### config.mk
export PLATFORM = asap7
export DESIGN_NAME = fifo_drain_ctrl
export DESIGN_NICKNAME = d
export VERILOG_FILES = /design/src/rtl/fifo_drain_ctrl.sv
export SDC_FILE = /design/constraint.sdc
export NUM_CORES = 1
export LEC_CHECK = 0
export ABC_AREA = 1
export BUFFER_PORTS_ARGS = -buffer_cell BUFx2_ASAP7_75t_R
export CAP_MARGIN = 20
export CORE_MARGIN = 1
export CORE_UTILIZATION = 40
export CORNER = BC
export CTS_CLUSTER_DIAMETER = 10
export DETAILED_ROUTE_END_ITERATION = 10
export GPL_ROUTABILITY_DRIVEN = 0
export PLACE_DENSITY_LB_ADDON = 0.1
export SLEW_MARGIN = 5
export SYNTH_ARGS = -nofsm -noshare
export SYNTH_HDL_FRONTEND = slang
export SYNTH_SLANG_ARGS = --single-unit
### constraint.sdc
# times in ps, capacitances in fF
create_clock -name clk -period 355 [get_ports clk]
set_input_delay 35.5 -clock clk [delete_from_list [all_inputs] [get_ports clk]]
set_output_delay 35.5 -clock clk [all_outputs]
set_load 10 [all_outputs]
### src/rtl/fifo_drain_ctrl.sv
// Round-robin burst drain controller: CH FIFOs with watermark hysteresis share one read port.
// Optional read statistics counter is built when FIFO_DRAIN_STATS_EN is defined.
module fifo_drain_ctrl #(
  parameter int CH    = 4,
  parameter int LVL_W = 8,
  parameter int HI_WM = 192,
  parameter int LO_WM = 0,
  parameter int BURST = 16
) (
  input  logic                               clk,
  input  logic                               rst_n,
  input  logic                               enable,
  input  logic [CH-1:0]                      read_full,
  input  logic [CH-1:0]                      read_empty,
  input  logic [CH*LVL_W-1:0]                level,
`ifdef FIFO_DRAIN_STATS_EN
  input  logic                               stat_clr,
  output logic [31:0]                        read_cnt,
`endif
  output logic [CH-1:0]                      read_req,
  output logic [((CH > 1) ? $clog2(CH) : 1)-1:0] active_ch,
  output logic                               busy
);

  localparam int AW = (CH > 1) ? $clog2(CH) : 1;
  localparam int CW = $clog2(BURST + 1);

  localparam logic [0:0] ST_IDLE  = 1'b0;
  localparam logic [0:0] ST_DRAIN = 1'b1;

  localparam logic [31:0] HI_V = 32'(HI_WM);
  localparam logic [31:0] LO_V = 32'(LO_WM);

  logic [0:0]    state_r;
  logic [CH-1:0] pending_r;
  logic [CH-1:0] pending_nxt_s;
  logic [AW-1:0] active_ch_r;
  logic [AW-1:0] rr_r;
  logic [CW-1:0] burst_cnt_r;
  logic [31:0]   lvl_s;
  logic [AW-1:0] idx_s;
  logic [AW-1:0] pick_s;
  logic          found_s;
  logic          rd_s;
  logic          last_s;
  logic          exit_s;

  // Arm/disarm hysteresis per channel; full dominates empty.
  always_comb begin
    pending_nxt_s = pending_r;
    lvl_s         = 32'h0;
    for (int i = 0; i < CH; i++) begin
      lvl_s = 32'(level[i*LVL_W +: LVL_W]);
      if (read_full[i] || (lvl_s >= HI_V)) begin
        pending_nxt_s[i] = 1'b1;
      end else if (read_empty[i] || (lvl_s <= LO_V)) begin
        pending_nxt_s[i] = 1'b0;
      end else begin
        pending_nxt_s[i] = pending_r[i];
      end
    end
  end

  // First pending channel strictly after the round-robin pointer, wrapping.
  always_comb begin
    found_s = 1'b0;
    pick_s  = '0;
    idx_s   = '0;
    for (int k = 1; k <= CH; k++) begin
      idx_s   = AW'((int'(rr_r) + k) % CH);
      pick_s  = (!found_s && pending_r[idx_s]) ? idx_s : pick_s;
      found_s = found_s | pending_r[idx_s];
    end
  end

  assign rd_s   = (state_r == ST_DRAIN) & enable & pending_r[active_ch_r] & ~read_empty[active_ch_r];
  assign last_s = (burst_cnt_r == CW'(BURST - 1));
  assign exit_s = ~enable | read_empty[active_ch_r] | ~pending_nxt_s[active_ch_r] | (rd_s & last_s);

  // Read strobe is combinational so it can drop in the same cycle as enable or empty.
  always_comb begin
    if (rd_s) begin
      read_req = CH'(1'b1) << active_ch_r;
    end else begin
      read_req = '0;
    end
  end

  assign active_ch = active_ch_r;
  assign busy      = (state_r == ST_DRAIN);

  // Pending flags track the FIFO status every edge, independent of enable.
  always_ff @(posedge clk or negedge rst_n) begin
    if (!rst_n) begin
      pending_r <= '0;
    end else begin
      pending_r <= pending_nxt_s;
    end
  end

  // Grant/drain state machine; every re-grant passes through IDLE.
  always_ff @(posedge clk or negedge rst_n) begin
    if (!rst_n) begin
      state_r     <= ST_IDLE;
      active_ch_r <= '0;
      rr_r        <= AW'(CH - 1);
      burst_cnt_r <= '0;
    end else begin
      case (state_r)
        ST_IDLE: begin
          if (enable && found_s) begin
            state_r     <= ST_DRAIN;
            active_ch_r <= pick_s;
            rr_r        <= pick_s;
            burst_cnt_r <= '0;
          end else begin
            state_r <= ST_IDLE;
          end
        end
        ST_DRAIN: begin
          if (rd_s) begin
            burst_cnt_r <= burst_cnt_r + CW'(1'b1);
          end
          if (exit_s) begin
            state_r <= ST_IDLE;
          end
        end
        default: begin
          state_r <= ST_IDLE;
        end
      endcase
    end
  end

`ifdef FIFO_DRAIN_STATS_EN
  logic [31:0] read_cnt_r;

  // Total reads issued, wrapping; clear wins over increment.
  always_ff @(posedge clk or negedge rst_n) begin
    if (!rst_n) begin
      read_cnt_r <= 32'h0;
    end else if (stat_clr) begin
      read_cnt_r <= 32'h0;
    end else if (rd_s) begin
      read_cnt_r <= read_cnt_r + 32'h1;
    end
  end

  assign read_cnt = read_cnt_r;
`endif

endmodule
Word level (Yosys, flattened, before mapping)
Cells that the tools add are included.
{"block": "word_totals", "register_bits": 14, "latchBits": 0, "ramBits": 0, "rom_bits": 0, "in_bits": 43, "out_inout_bits": 7, "elab_cells": 91, "n_memories": 0}
{"block": "classes", "addsub": 5, "multipliers": 0, "div": 0, "magnitude_cmp": 13, "n_eq_ne": 3, "shifts": 1, "n_mux": 33, "bitwise": 14, "reduce_logical": 17}
{"operator": "$ge 8x8->1 const B", "count": 4}
{"operator": "$le 8x1->1 const B", "count": 4}
{"operator": "$mux 1", "count": 17}
{"operator": "$lt 2x3->1 const B", "count": 5}
{"operator": "$bmux 1 s2", "count": 7}
{"operator": "$mux 5", "count": 2}
{"operator": "$pmux 5 s2", "count": 1}
{"operator": "$logic_or 1x1->1", "count": 8}
{"operator": "$mux 2", "count": 4}
{"operator": "$or 1x1->1", "count": 6}
{"operator": "$add 5x1->5 const B", "count": 1}
{"operator": "$eq 5x4->1 const B", "count": 1}
{"operator": "$add 2x1->2 const B", "count": 2}
{"operator": "$add 2x2->2 const B", "count": 2}
{"operator": "$and 1x1->1", "count": 4}
{"operator": "$logic_and 1x1->1", "count": 4}
{"operator": "$mux 4", "count": 1}
{"operator": "$not 1->1", "count": 4}
{"operator": "$reduce_and 2->1", "count": 2}
{"operator": "$shl 1x2->4 const A", "count": 1}
{"operator": "$logic_not 1->1", "count": 3}
{"operator": "$ne 2x1->1 const B", "count": 1}
{"operator": "$ne 2x2->1 const B", "count": 1}
{"operator": "$pmux 1 s2", "count": 1}

Longest topological paths before layout
Gate-level depths: netlist of the first run.
{"block": "depth", "word_depth": 11, "depth_mapped": 10, "depth_no_buf": 9}

Worst setup path after synthesis of the first run
Ideal clock, no wire load.
{"block": "synth_path", "path_type": "register to output", "start": "reg active_ch_r[1] (netlist: active_ch[1])", "end": "out read_req[0]", "t_arrival_ps": 190.1, "required_time_ps": 319.5, "slack_ps": 129.4, "path_stages_with_launch": 6, "n_path_buf": 0, "path_cell_list": "DFFASRHQNx1 INVx2 NOR2x1 AOI21x1 AND3x2 AND3x1"}
{"block": "synth_between", "elab_chain_len": 5, "word_cells_on_any_way": 9, "classes_between": "1 x shift; 5 x mux; 3 x bitwise"}
{"item": "from (decl)", "line": "37", "text": "logic [AW-1:0] active_ch_r;"}
{"item": "from (signal assigned)", "line": "113", "text": "active_ch_r <= pick_s;"}
{"item": "$bmux 1 s2", "line": "76", "text": "assign rd_s = (state_r == ST_DRAIN) & enable & pending_r[active_ch_r] & ~read_empty[active_ch_r];"}
{"item": "$mux 1 (not written as such)", "line": "76"}
{"item": "$and 1x1->1 / $not 1->1 (equally long branches)", "line": "76"}
{"item": "$and 1x1->1", "line": "76"}
{"item": "$mux 4 *", "line": "82", "text": "if (rd_s) begin"}
{"item": "to (decl)", "line": "20", "text": "output logic [CH-1:0] read_req,"}
Every way passes the cells marked *; elsewhere a longest branch is shown, timed or not. The select of a mux whose other input is x is not followed.

Worst setup path after layout of the first run
{"block": "layout_path", "start": "reg rr_r[0]", "end": "reg burst_cnt_r[4]"}
{"block": "layout_between", "elab_chain_len": 9, "word_cells_on_any_way": 18, "classes_between": "4 x add/sub; 1 x eq/ne; 8 x mux; 3 x bitwise; 2 x reduce/logical"}
{"item": "from (decl)", "line": "38", "text": "logic [AW-1:0] rr_r;"}
{"item": "from (signal assigned)", "line": "106", "text": "rr_r <= AW'(CH - 1);"}
{"item": "from (signal assigned)", "line": "114", "text": "rr_r <= pick_s;"}
{"item": "$add 2x1->2 / $add 2x2->2 (equally long branches)", "line": "70", "text": "idx_s = AW'((int'(rr_r) + k) % CH);"}
{"item": "$bmux 1 s2", "line": "72", "text": "found_s = found_s | pending_r[idx_s];"}
{"item": "$mux 1 (not written as such)", "line": "72"}
{"item": "$or 1x1->1 (2 in series)", "line": "72"}
{"item": "$or 1x1->1 *", "line": "72"}
{"item": "$logic_and 1x1->1 *", "line": "111", "text": "if (enable && found_s) begin"}
{"item": "$ne 2x2->1 (no line) *"}
{"item": "$reduce_and 2->1 (no line) *"}
{"item": "to (signal assigned)", "line": "122", "text": "burst_cnt_r <= burst_cnt_r + CW'(1'b1);"}
{"item": "to (decl)", "line": "39", "text": "logic [CW-1:0] burst_cnt_r;"}
Marks and branches as above.
A chain may end at the register's enable or synchronous reset.

==> results of run 1 <==
[report_power, final]
| part | internal (mW) | leakage (nW) | total (mW) | switching (mW) |
|---|---|---|---|---|
| registers | 0.0733 | 1.59 | 0.111 | 0.0376 |
| clock network | 0.0241 | 0.283 | 0.0456 | 0.0216 |
| logic | 0.153 | 15.1 | 0.435 | 0.282 |
| total | 0.251 | 16.9 | 0.592 | 0.341 |
[logic make-up after synthesis]
logic type	share of synthesized area [%]
flops	21.36
buf+inv	10.97
compound gates	20.66
other cells	0.1761
simple gates	45.54
xor+xnor	1.291
[sequential cells by signal, summed over array words and instances (netlist names)]
register     cells
rr_r             2
burst_cnt_r      5
active_ch        2
busy             1
pending_r        4
[metrics by stage]
step	total power [mW]	instance area, um2	hold slack [ps]
floorplan	0.5117	25.41	9.708
CTS	0.5952	30.57	5.434
global placement	0.5499	30.18	40.28
global route	0.6165	30.57	5.250
finish	0.5920	30.57	4.788
detailed placement	0.5503	30.18	41.47
[layout make-up]
cell class / instances / share of cell area (%)
Clock buffer: 4 / 1.288
Inverter: 43 / 6.915
Multi-Input combinational cell: 148 / 54.84
Sequential cell: 14 / 17.36
Tap cell: 56 / 5.341
Tie cell: 14 / 2.003
Timing Repair Buffer: 51 / 12.26
[per-layer routing]
metal	share of wire (%)	routed length (um)
M2	41	189
M3	44	203
M4	7.8	36
M5	6.5	30
M6	0	0
M7	0	0
[cells in the final DEF, fill, tap and decap left out, types with 4 or more instances in the layout]
cell	instances
INVx2_ASAP7_75t_R	4
NAND3x2_ASAP7_75t_R	4
OR2x2_ASAP7_75t_R	4
AOI21x1_ASAP7_75t_R	12
NOR2x1_ASAP7_75t_R	27
TIEHIx1_ASAP7_75t_R	14
NOR2x2_ASAP7_75t_R	8
OA21x2_ASAP7_75t_R	4
AND2x2_ASAP7_75t_R	5
INVx1_ASAP7_75t_R	35
AND3x1_ASAP7_75t_R	14
BUFx2_ASAP7_75t_R	52
OAI21x1_ASAP7_75t_R	21
AO21x1_ASAP7_75t_R	5
INVx4_ASAP7_75t_R	4
NAND2x2_ASAP7_75t_R	15
DFFASRHQNx1_ASAP7_75t_R	14
NAND2x1_ASAP7_75t_R	18
[how the worst max path moves through the flow]
stage                  from             end
3_3_place_gp        rr_r[0]    active_ch[1]
5_1_grt             rr_r[0]  burst_cnt_r[1]
2_1_floorplan  active_ch[1]     read_req[0]
6_report            rr_r[0]  burst_cnt_r[4]
3_5_place_dp        rr_r[0]  burst_cnt_r[2]
4_1_cts             rr_r[0]  burst_cnt_r[2]
==> results.md, run 1 <==
- The run finished with clean final reports.
- The number of setup buffers added after CTS is 0.
- The cell taking the most area after synthesis is DFFASRHQNx1_ASAP7_75t_R.
- The register-to-register path setup slack is between 90 and 100 ps.
- The launching element type of the critical path is a flip-flop.
- After the last flow step, the layout net total stands at 318.
- The DRC violation total after the first TritonRoute iteration is 24.
- The count of standard-cell rows is 28.
- The share of post-route cells with drive strength above 1 is 39.42%.
- The leakage power is between 15 and 20 nW.
- The wire length of the first global-routing pass is 804 um.
- The share of the synthesized area in the top cell type is 21.36%.
- The path length in cells of the critical path is 9.
- Counting flops with an async set or reset pin after synthesis yields a share of 100.0%.
- The final-layout fill cell count is between 300 and 400.
- The CTS tree is done.
- The H-tree depth is 1.
- Across every metal layer, demand over resource in global routing totals 6.350%.
- The time the final worst path needs with I/O delays and setup is 263.5 ps.
- Relative to the synthesized area, the layout overhead comes to 23.07%.
- Setup repair after global routing left no endpoint under its margin.
- Sorting the synthesized cells by how often they occur yields INVx1_ASAP7_75t_R (35), NOR2x1_ASAP7_75t_R (27), OAI21x1_ASAP7_75t_R (21).
- The number of pins with negative max-slew slack in the final report is 0.
- For the worst setup path, the data arrival time is around 280 ps.
- Sorting the synthesized cells by area gives the leading types as DFFASRHQNx1_ASAP7_75t_R (21%), OAI21x1_ASAP7_75t_R (9.9%), NOR2x1_ASAP7_75t_R (9.5%).
- The placed instance count is ~330.
- The total length of routed wires is 460 um.
- Setup violations remaining at the end of the flow were counted as 0.
- The final hold violation count was 0.
- The part of the Yosys area used for sequential elements is about a fifth.
- The worst vdd rail ir drop is 0.003815 V.
- Input and output buffers added on the ports amount to around 50.
- Together, buffers and inverters on the worst path number 1.
- Post-CTS repair changed the size of 0 cells.
- The most numerous cell on the critical path is NOR2x2_ASAP7_75t_R.
- Walking the worst path, the cells encountered are NOR2x1, NOR2x2, NOR2x2, NOR2x2, NAND3x2, OAI21x1, BUFx3, NAND3x2, NAND2x2.
- Clock skew on the completed layout was measured at 2.096 ps.
- The biggest cell delay along the critical path is 84 ps.
- The final period utilization is 74.23%.
- The end-of-flow core utilization is 51.65%.
- For this run, the number of Yosys warnings is 1.
- The clock latency at the later pin of the worst-skew pair is 32 ps.
- The M4 track demand over resource is 2.439%.
- The die outline area is 97.63 um2.
- From bottom edge to top edge, the die measures 9.881 um.
- The worst register-to-register path has a depth of 9.
- The post-synthesis instance area is 24.84 um2.
- The detail route stage leaves a number of antenna-violating nets equal to 0.
- Entering global routing, the biggest net connects 15 pins.
- The number of buffers added by the clock tree synthesis step is 3.
- For this run, global-route usage on M2 was measured as 14.19%.
- The worst-case clock buffer depth is 2.
- The DRC violations left is 0.
- Summing all flip-flop and latch instances after layout gives ~5.3 um2.
- In this run, distinct cell masters in the synthesized netlist total 28.
- The core region is 59.19 um2.
- After routing, the total negative slack on setup checks comes to 0 ps.
- Measured along the x axis, the die boundary spans 9.881 um.
- The buffer cell driving the clock tree root is BUFx2_ASAP7_75t_R.
- The detailed-route wire length per cell is ~1.4 um.
- The remaining global-route overflow is 0.
- The worst path meets setup with 91.49 ps of slack.
- Along the worst path, the maximum fanout reaches 12.
- The clock-pin transition on the worst setup and hold timing paths is 21 ps.
- For this design, the slowest cell found on the critical path is DFFASRHQNx1_ASAP7_75t_R.
- In the final layout, the multi-input gates occupy 16.77 um2.
- The ratio of routed vias to standard cells is 5.567.
- The maximum clock frequency is 3795 MHz.
- The most common cell in the netlist is INVx1_ASAP7_75t_R.
- The number of clock sinks seen by CTS is 14.
- 0 antenna diodes ended up in the layout.
- Counting every instance in the synthesized netlist gives 209.
- The path class of the tightest hold or removal check is input pin to asynchronous set/reset pin.
- The worst-margin pin slew is 97.36 ps.
- The pre-CTS worst setup slack is 95.96 ps.
- The worst register-to-register path ends at burst_cnt_r[4].
- For this run, the leading register cell type out of synthesis is DFFASRHQNx1_ASAP7_75t_R.
- The number of global-route vias before repair was 1844.
- Detailed placement ended at an HPWL of ~400 um.
- Power spread over the standard cell area amounts to slightly below 20000 nW/um2.
- The max-cap violation count is 0.
- The cts-stage hold buffer count is 0.
- The count of boundary I/O pins is 50.
- The number of synthesized register bits is 14.
- For this run, the detailed router's first-pass iteration total came to 4.
- The worst setup path is captured at a flip-flop.
- Excluding fillers, the count of instances in the completed layout stands at 330.
- Measured against its own limit, the worst slew margin works out to 69.57%.
- The overall via count from detail_route is 1837.
- The highest-utilization routing layer at the global route stage is M2.
- The startpoint identified for the worst register-to-register timing path is rr_r[0].
- Once the floorplan was initialized, standard cells occupied 41.97% of the core.
- The critical path in this run is classified as flip-flop to flip-flop.
- Data on the critical path is required at its endpoint by between 300 and 400 ps.
- Global routing consumed, on the M3 layer, ~11% of the routing resources.
- Broken down by cell family, the worst path's largest delay share belongs to simple AND/OR/NAND/NOR gates.
- Averaged over all synthesized cells, the footprint is 0.1189 um2.
No activity file was read; power rests on OpenSTA's default activity.
==> inputs of run 2 (changes only) <==
==> constraint.sdc (replaced) <==
# times in ps, capacitances in fF
create_clock -name clk -period 254 [get_ports clk]
set_input_delay 25.4 -clock clk [delete_from_list [all_inputs] [get_ports clk]]
set_output_delay 25.4 -clock clk [all_outputs]
set_load 10 [all_outputs]
==> run 2 against run 1 <==
Combinational power increased by 47%. Worst setup slack got worse by 82 ps. Sequential power is 20% higher. Worst hold slack better by 3.2 ps. Power is 37% higher. Final cell count grew 0.30%. Wire length is 2.4% lower. Clock power fell by 8.8%. Clock-buffer cell count decreased by 1. First-iteration DRC count is the same. Register-to-register slack lost 62 ps. Critical path depth down 2. Critical path type is now flip-flop to primary output. Largest power group unchanged.
==> results.md, run 2 (synthesis gave the netlist of run 1 again) <==
- The time the final worst path needs with I/O delays and setup is 244.5 ps.
- The relative area change from synthesis to final layout is 23.48%.
- Summing over every cut layer, the via total after detailed routing is 1789.
- The count of TritonRoute iterations in the first routing pass is 4.
- The number of buffers added by the clock tree synthesis step is 3.
- The number of input and output port buffers inserted is 49.
- The DRC violation total after the first TritonRoute iteration is 24.
- The repair_antennas step left the layout with diodes totalling 0.
- The max-cap violation count is 0.
- Once detail routing completed, the nets flagged for antenna violations numbered 0.
- The root buffer cell chosen for the clock tree is BUFx2_ASAP7_75t_R.
- The count of standard-cell rows is 28.
- The DRC violations left is 0.
- The floorplan step defined a die boundary enclosing 97.63 um2.
- In this design, the stage delay of the slowest critical-path cell is 57 ps.
- In this run the number of H-tree levels came out at 1.
- The ratio of routed vias to standard cells is 5.405.
- The count of cells resized by post-cts repair is 0.
- The largest register by flop count is burst_cnt_r.
- The register with the most flip-flops in the layout has 5 of them.
- The worst setup path is of the flip-flop to primary output kind.
- The pre-CTS worst setup slack is 33.26 ps.
- Leaving out fill and tap cells, the most frequent cells in the layout are BUFx2_ASAP7_75t_R (53), INVx1_ASAP7_75t_R (35), NOR2x1_ASAP7_75t_R (27).
- For this run, global-route usage on M3 was measured as 11.19%.
- The maximum clock skew at final layout is 1.727 ps.
- The number of pins with negative max-slew slack in the final report is 0.
- For this run, the top clock speed supported by timing is 4091 MHz.
- The worst setup path is launched from a flip-flop.
- Global routing finished with a remaining overflow of 0.
- Setup violations remaining at the end of the flow were counted as 0.
- In this design, the critical path's most frequently occurring cell is AND3x1_ASAP7_75t_R.
- The leakage power is 17.06 nW.
- The run finished with clean final reports.
- Entering global routing, the biggest net connects 15 pins.
- For the worst setup path, the data required time is 229 ps.
- The first global-routing pass estimated 783 um of wire.
- The standard cell core area is 59.19 um2.
- The final worst-path setup slack is 9.540 ps.
- The relative slew slack is 83.31%.
- The M4 track demand over resource is roughly 2.4%.
- Dividing total power by cell area gives a power density of 26500 nW/um2.
- Traced cell by cell, the critical path runs through INVx2, NOR2x1, NAND2x1, AND3x1, INVx4, AND3x1, BUFx2.
- The post-detailed-placement half-perimeter wirelength is just over 400 um.
- After detailed placement, the design holds a cell count of 327.
- The share of post-route cells with drive strength above 1 is 39.64%.
- The number of global-route vias before repair was 1832.
- The number of standard cells in the layout, taps in and fillers out is about 330.
- At the later pin of the worst-skew pair, clock insertion delay measures between 30 and 40 ps.
- In the final layout, the registers with the most flip-flops are burst_cnt_r: 5 flops, pending_r: 4 flops.
- In the global route stage, M2 resource usage came out at 13.64%.
- Of all nets on the critical path, the largest fanout is 5.
- Measured along the x axis, the die boundary spans a little under 10 um.
- The final period utilization is approximately 96%.
- The worst vdd rail ir drop is 0.005776 V.
- The final hold violation count came to 0.
- The sum of negative setup slack is 0 ps.
- The final-layout fill cell count is 355.
- 50 I/O pins were placed.
- The effective utilization at floorplan is about two fifths.
- The worst-case clock buffer depth is 2.
- In this run the vertical extent of the chip is 9.881 um.
- After global routing, the most crowded layer is M2.
- Setup repair after global routing left no endpoint under its margin.
- Global routing used between 6 and 7% of the available tracks across all layers.
- The number of clock sinks seen by CTS is 14.
- The total length of routed wires is 449 um.
- The clock-pin transition on the worst setup and hold timing paths is 18 ps.
- The largest individual stage delay along the critical path comes from the cell DFFASRHQNx1_ASAP7_75t_R.
- TritonCTS built the clock tree.
- STA classifies the critical path endpoint as a primary output.
- The class of the most critical hold timing path is input pin to asynchronous set/reset pin.
- The worst-margin pin slew is about 53 ps.
- The library cell used most frequently in the layout, excluding fill and tap cells, is BUFx2_ASAP7_75t_R.
- The data arrival time of the critical path is roughly 220 ps.
- The detailed-route wire length per cell is 1.356 um.
- The number of nets in the layout is 320.
-- run 2: worst paths after layout --
path / end / from / depth (start not counted) / slack (ps)
max: read_req[1] / active_ch[1] / 7 / 10
min: burst_cnt_r[2] / rst_n / 2 / 8
max reg2reg: active_ch[1] / rr_r[0] / 8 / 29
min reg2reg: burst_cnt_r[4] / burst_cnt_r[4] / 3 / 60
max in group asynchronous: rr_r[0] / rst_n / 2 / 217
min in group clk: pending_r[0] / read_full[0] / 2 / 9
-- run 2: per-stage QoR --
stage	instance area (um2)	hold WS, ps	total power, mW	utilization (%)
finish	30.68	8.014	0.8128	51.82
global route	30.68	7.082	0.8477	51.82
CTS	30.68	7.519	0.8195	51.82
detailed placement	30.38	31.30	0.7768	51.33
global placement	30.38	30.85	0.7765	51.33
floorplan	25.41	-0.3917	0.7152	-
-- run 2: layer usage --
metal,wire length [um],up-vias
M5,30,0
M7,0,-
M3,197,72
M6,0,0
M4,37,25
M2,183,925
M1,-,767
-- run 2: timing repair --
action                    in CTS  in global routing
setup buffers                  0                  0
hold buffers                   1                  0
hold endpoints to repair      12                  0
-- run 2: layout make-up --
class | instances | area, um2 | share of cell area [%]
sequential | 14 | 5.307 | 17.30
timing repair buffer | 53 | 4.024 | 13.12
inverter | 43 | 2.114 | 6.892
tie | 14 | 0.6124 | 1.996
tap | 56 | 1.633 | 5.323
clock buffer | 3 | 0.2187 | 0.7129
multi-input combinational | 148 | 16.77 | 54.66
-- run 2: where the power goes --
group	internal (mW)	total, mW	leakage [nW]	switching, mW
logic	0.220	0.638	15.3	0.418
clock network	0.0161	0.0416	0.130	0.0255
registers	0.103	0.133	1.59	0.0306
total	0.339	0.813	17.1	0.474
-- run 2: critical path, delay by kind of cell (launching register included) --
| kind | cells | cell delay (ps) |
|---|---|---|
| simple gates | 4 | 75 |
| buf+inv | 3 | 52 |
| flops | 1 | 57 |
==> inputs of run 3 (changes only) <==
--- a/config.mk
+++ b/config.mk
@@ -11,6 +11,7 @@
 export CORE_MARGIN = 1
 export CORE_UTILIZATION = 40
 export CORNER = BC
+export CTS_BUF_LIST = BUFx4_ASAP7_75t_R BUFx8_ASAP7_75t_R
 export CTS_CLUSTER_DIAMETER = 10
 export DETAILED_ROUTE_END_ITERATION = 10
 export GPL_ROUTABILITY_DRIVEN = 0
==> run 3 against run 2 <==
Core utilization increased by 0.54 points. Design area up 1.0%. Critical path depth decreased by 2. Die area did not move. Register-to-register slack barely moved. Combinational power increased by 2%. Clock power up 29%. Power up 3.1%. Flip-flop and latch count stayed put. Non-clock buffer count is 2 higher. Clock skew decreased by 0.55 ps. Critical endpoint unchanged. Highest routed layer unchanged.
==> results.md, run 3 (synthesis gave the netlist of run 1 again) <==
- The run finished with clean final reports.
- The worst-case clock buffer depth is 2.
- The core region is 59.19 um2.
- The floorplan die height is 9.881 um.
- The number of inserted diodes is 0.
- The H-tree depth is 1.
- After detailed routing, the number of remaining DRC violations is 0.
- The count of TritonRoute iterations in the first routing pass is 4.
- The first routing iteration left 19 violations.
- The tool flagged a number of max-cap violations equal to 0.
- The die outline area is 97.63 um2.
- The count of boundary I/O pins is 50.
- The final period utilization is a little over nine tenths.
- The final hold violation count is 0.
- Setup repair after global routing left no endpoint under its margin.
- The share of post-route cells with drive strength above 1 is 40.43%.
- The clock latency at the later pin of the worst-skew pair is 36 ps.
- In the post-route analysis, the smallest setup slack over all paths is 11.73 ps.
- For the worst setup path, the data arrival time is 217 ps.
- Entering global routing, the biggest net connects 15 pins.
- The worst reg2reg path depth is 8.
- The library cells used most frequently in the layout, excluding fill and tap cells, are BUFx2_ASAP7_75t_R (50), INVx1_ASAP7_75t_R (35), NOR2x1_ASAP7_75t_R (26).
- The largest registers in the layout are burst_cnt_r: 5 flops, pending_r: 4 flops.
- The global-route track usage on M3 is around 11%.
- The initialized floorplan defines 28 standard-cell rows.
- In the global route stage, overall resource usage came out at 6.198%.
- The register with the most flip-flops in the layout has 5 of them.
- The maximum clock frequency is approximately 4100 MHz.
- The destination of the worst register-to-register timing path is active_ch[1].
- The worst-margin pin slew is about 53 ps.
- The HPWL after detailed placement is 402.7 um.
- The startpoint identified for the worst register-to-register timing path is rr_r[0].
- The smallest clock period supported by the final layout is computed as 242.3 ps.
- For this run, global-route usage on M2 was measured as 13.64%.
- The library cell used most frequently in the layout, excluding fill and tap cells, is BUFx2_ASAP7_75t_R.
- The number of nets in the layout is 322.
- Global routing used 2.480% of the available M4 tracks.
- For this configuration, the core starts out at a cell density of a little over two fifths.
- The wire length of the first global-routing pass is 786 um.
- Before CTS, the worst setup slack after placement is 33.26 ps.
- The width of the die is 9.881 um.
- The worst vdd rail ir drop is 0.005851 V.
- The relative area change from synthesis to final layout is 24.77%.
- The ratio of routed vias to standard cells is 5.387.
- The number of pins with negative max-slew slack in the final report is 0.
- The worst setup path is launched from a flip-flop.
- The largest register by flop count is burst_cnt_r.
- The number of global-route vias before repair is 1838.
- The buffer cell driving the clock tree root is BUFx4_ASAP7_75t_R.
- The critical path start-end classification is flip-flop to primary output.
- The number of nets still failing antenna checks after routing is 0.
- The number of clock sinks seen by CTS is 14.
- The remaining global-route overflow is 0.
- The leakage power is roughly 17 nW.
- Adding up every negative setup slack in the final design gives 0 ps.
- The min-delay analysis places its worst path in the category input pin to asynchronous set/reset pin.
- The most critical setup path has its startpoint at active_ch[0].
- After detailed routing, the average wire length per cell comes to 1.348 um.
- Setup violations remaining at the end of the flow were counted as 0.
- The end point of the critical path is read_req[1].
- The CTS tree is done.
- The overall via count from detail_route is 1794.
- Of all nets on the critical path, the largest fanout is 6.
- Headroom to the max-slew limit came out at 83.49%.
- After global routing, the most crowded layer is M2.
- Clock skew on the completed layout was measured at around 1.2 ps.
- In this run the power density over the cells is 27040 nW/um2.
- Across all register-to-register paths, the minimum setup slack is around 30 ps.
- Clock-pin slew was measured on the worst setup and hold paths at 13 ps.
- Port buffering added about 50 buffers.
- STA classifies the critical path endpoint as a primary output.
- In this run, CTS created clock tree buffers numbering 3.
- The total length of routed wires is 449 um.
- STA puts the critical path data required time at 229 ps.
-- run 3: cell types whose count changed in the layout (fill, tap and decap cells not counted), sizes merged --
cell | previous run | this run
BUF | 56 | 58
-- run 3: area by class of cell --
type                    count  area (um2)
tie cells                  14      0.6124
flip-flops and latches     14       5.307
multi-input cells         148       16.83
well taps                  56       1.633
inverters                  43       2.114
repair buffers             55       4.199
fillers                   362       28.20
clock buffers               3      0.3062
-- run 3: how the worst min path moves through the flow --
stage | start | to | slack (ps) | depth (start not counted)
2_1_floorplan | rst_n | rr_r[0] | -0.4 | 0
3_3_place_gp | rst_n | burst_cnt_r[2] | 31 | 1
3_5_place_dp | rst_n | burst_cnt_r[2] | 31 | 1
4_1_cts | read_full[0] | pending_r[0] | 3 | 2
5_1_grt | read_full[0] | pending_r[0] | 3 | 2
6_report | rst_n | burst_cnt_r[2] | 3 | 2
-- run 3: metal layers --
| metal | wire, um | up-vias |
|---|---|---|
| M1 | - | 771 |
| M2 | 180 | 923 |
| M3 | 201 | 75 |
| M4 | 37 | 25 |
| M5 | 30 | 0 |
| M6 | 0 | 0 |
| M7 | 0 | - |
-- run 3: timing repair --
action | CTS | global route
endpoints found under the hold margin | 14 | 0
hold buffers | 1 | 0
setup buffers | 0 | 2
setup endpoints to repair | 0 | 4
gates resized for setup | 0 | 1
-- run 3: where the power goes --
part | leakage [nW] | internal, mW | switching (mW)
sequential | 1.59 | 0.103 | 0.0295
combinational | 15.5 | 0.228 | 0.424
clock | 0.228 | 0.0283 | 0.0254
total | 17.3 | 0.360 | 0.479
-- run 3: stage by stage --
step	instance area [um2]	instances	hold slack [ps]	total power, mW	utilization (%)
floorplan	25.41	222	-0.3917	0.7152	-
global placement	30.38	327	30.85	0.7765	51.33
detailed placement	30.38	327	31.30	0.7768	51.33
CTS	30.76	331	3.485	0.8323	51.97
global route	31.00	333	3.089	0.8742	52.36
finish	31.00	333	3.264	0.8382	52.36
-- run 3: critical path: stages (launching register included) --
cell                     delay [ps]
DFFASRHQNx1_ASAP7_75t_R          56
NOR2x1_ASAP7_75t_R               30
AOI22x1_ASAP7_75t_R              15
AND3x2_ASAP7_75t_R               31
AND3x1_ASAP7_75t_R               20
BUFx2_ASAP7_75t_R                26
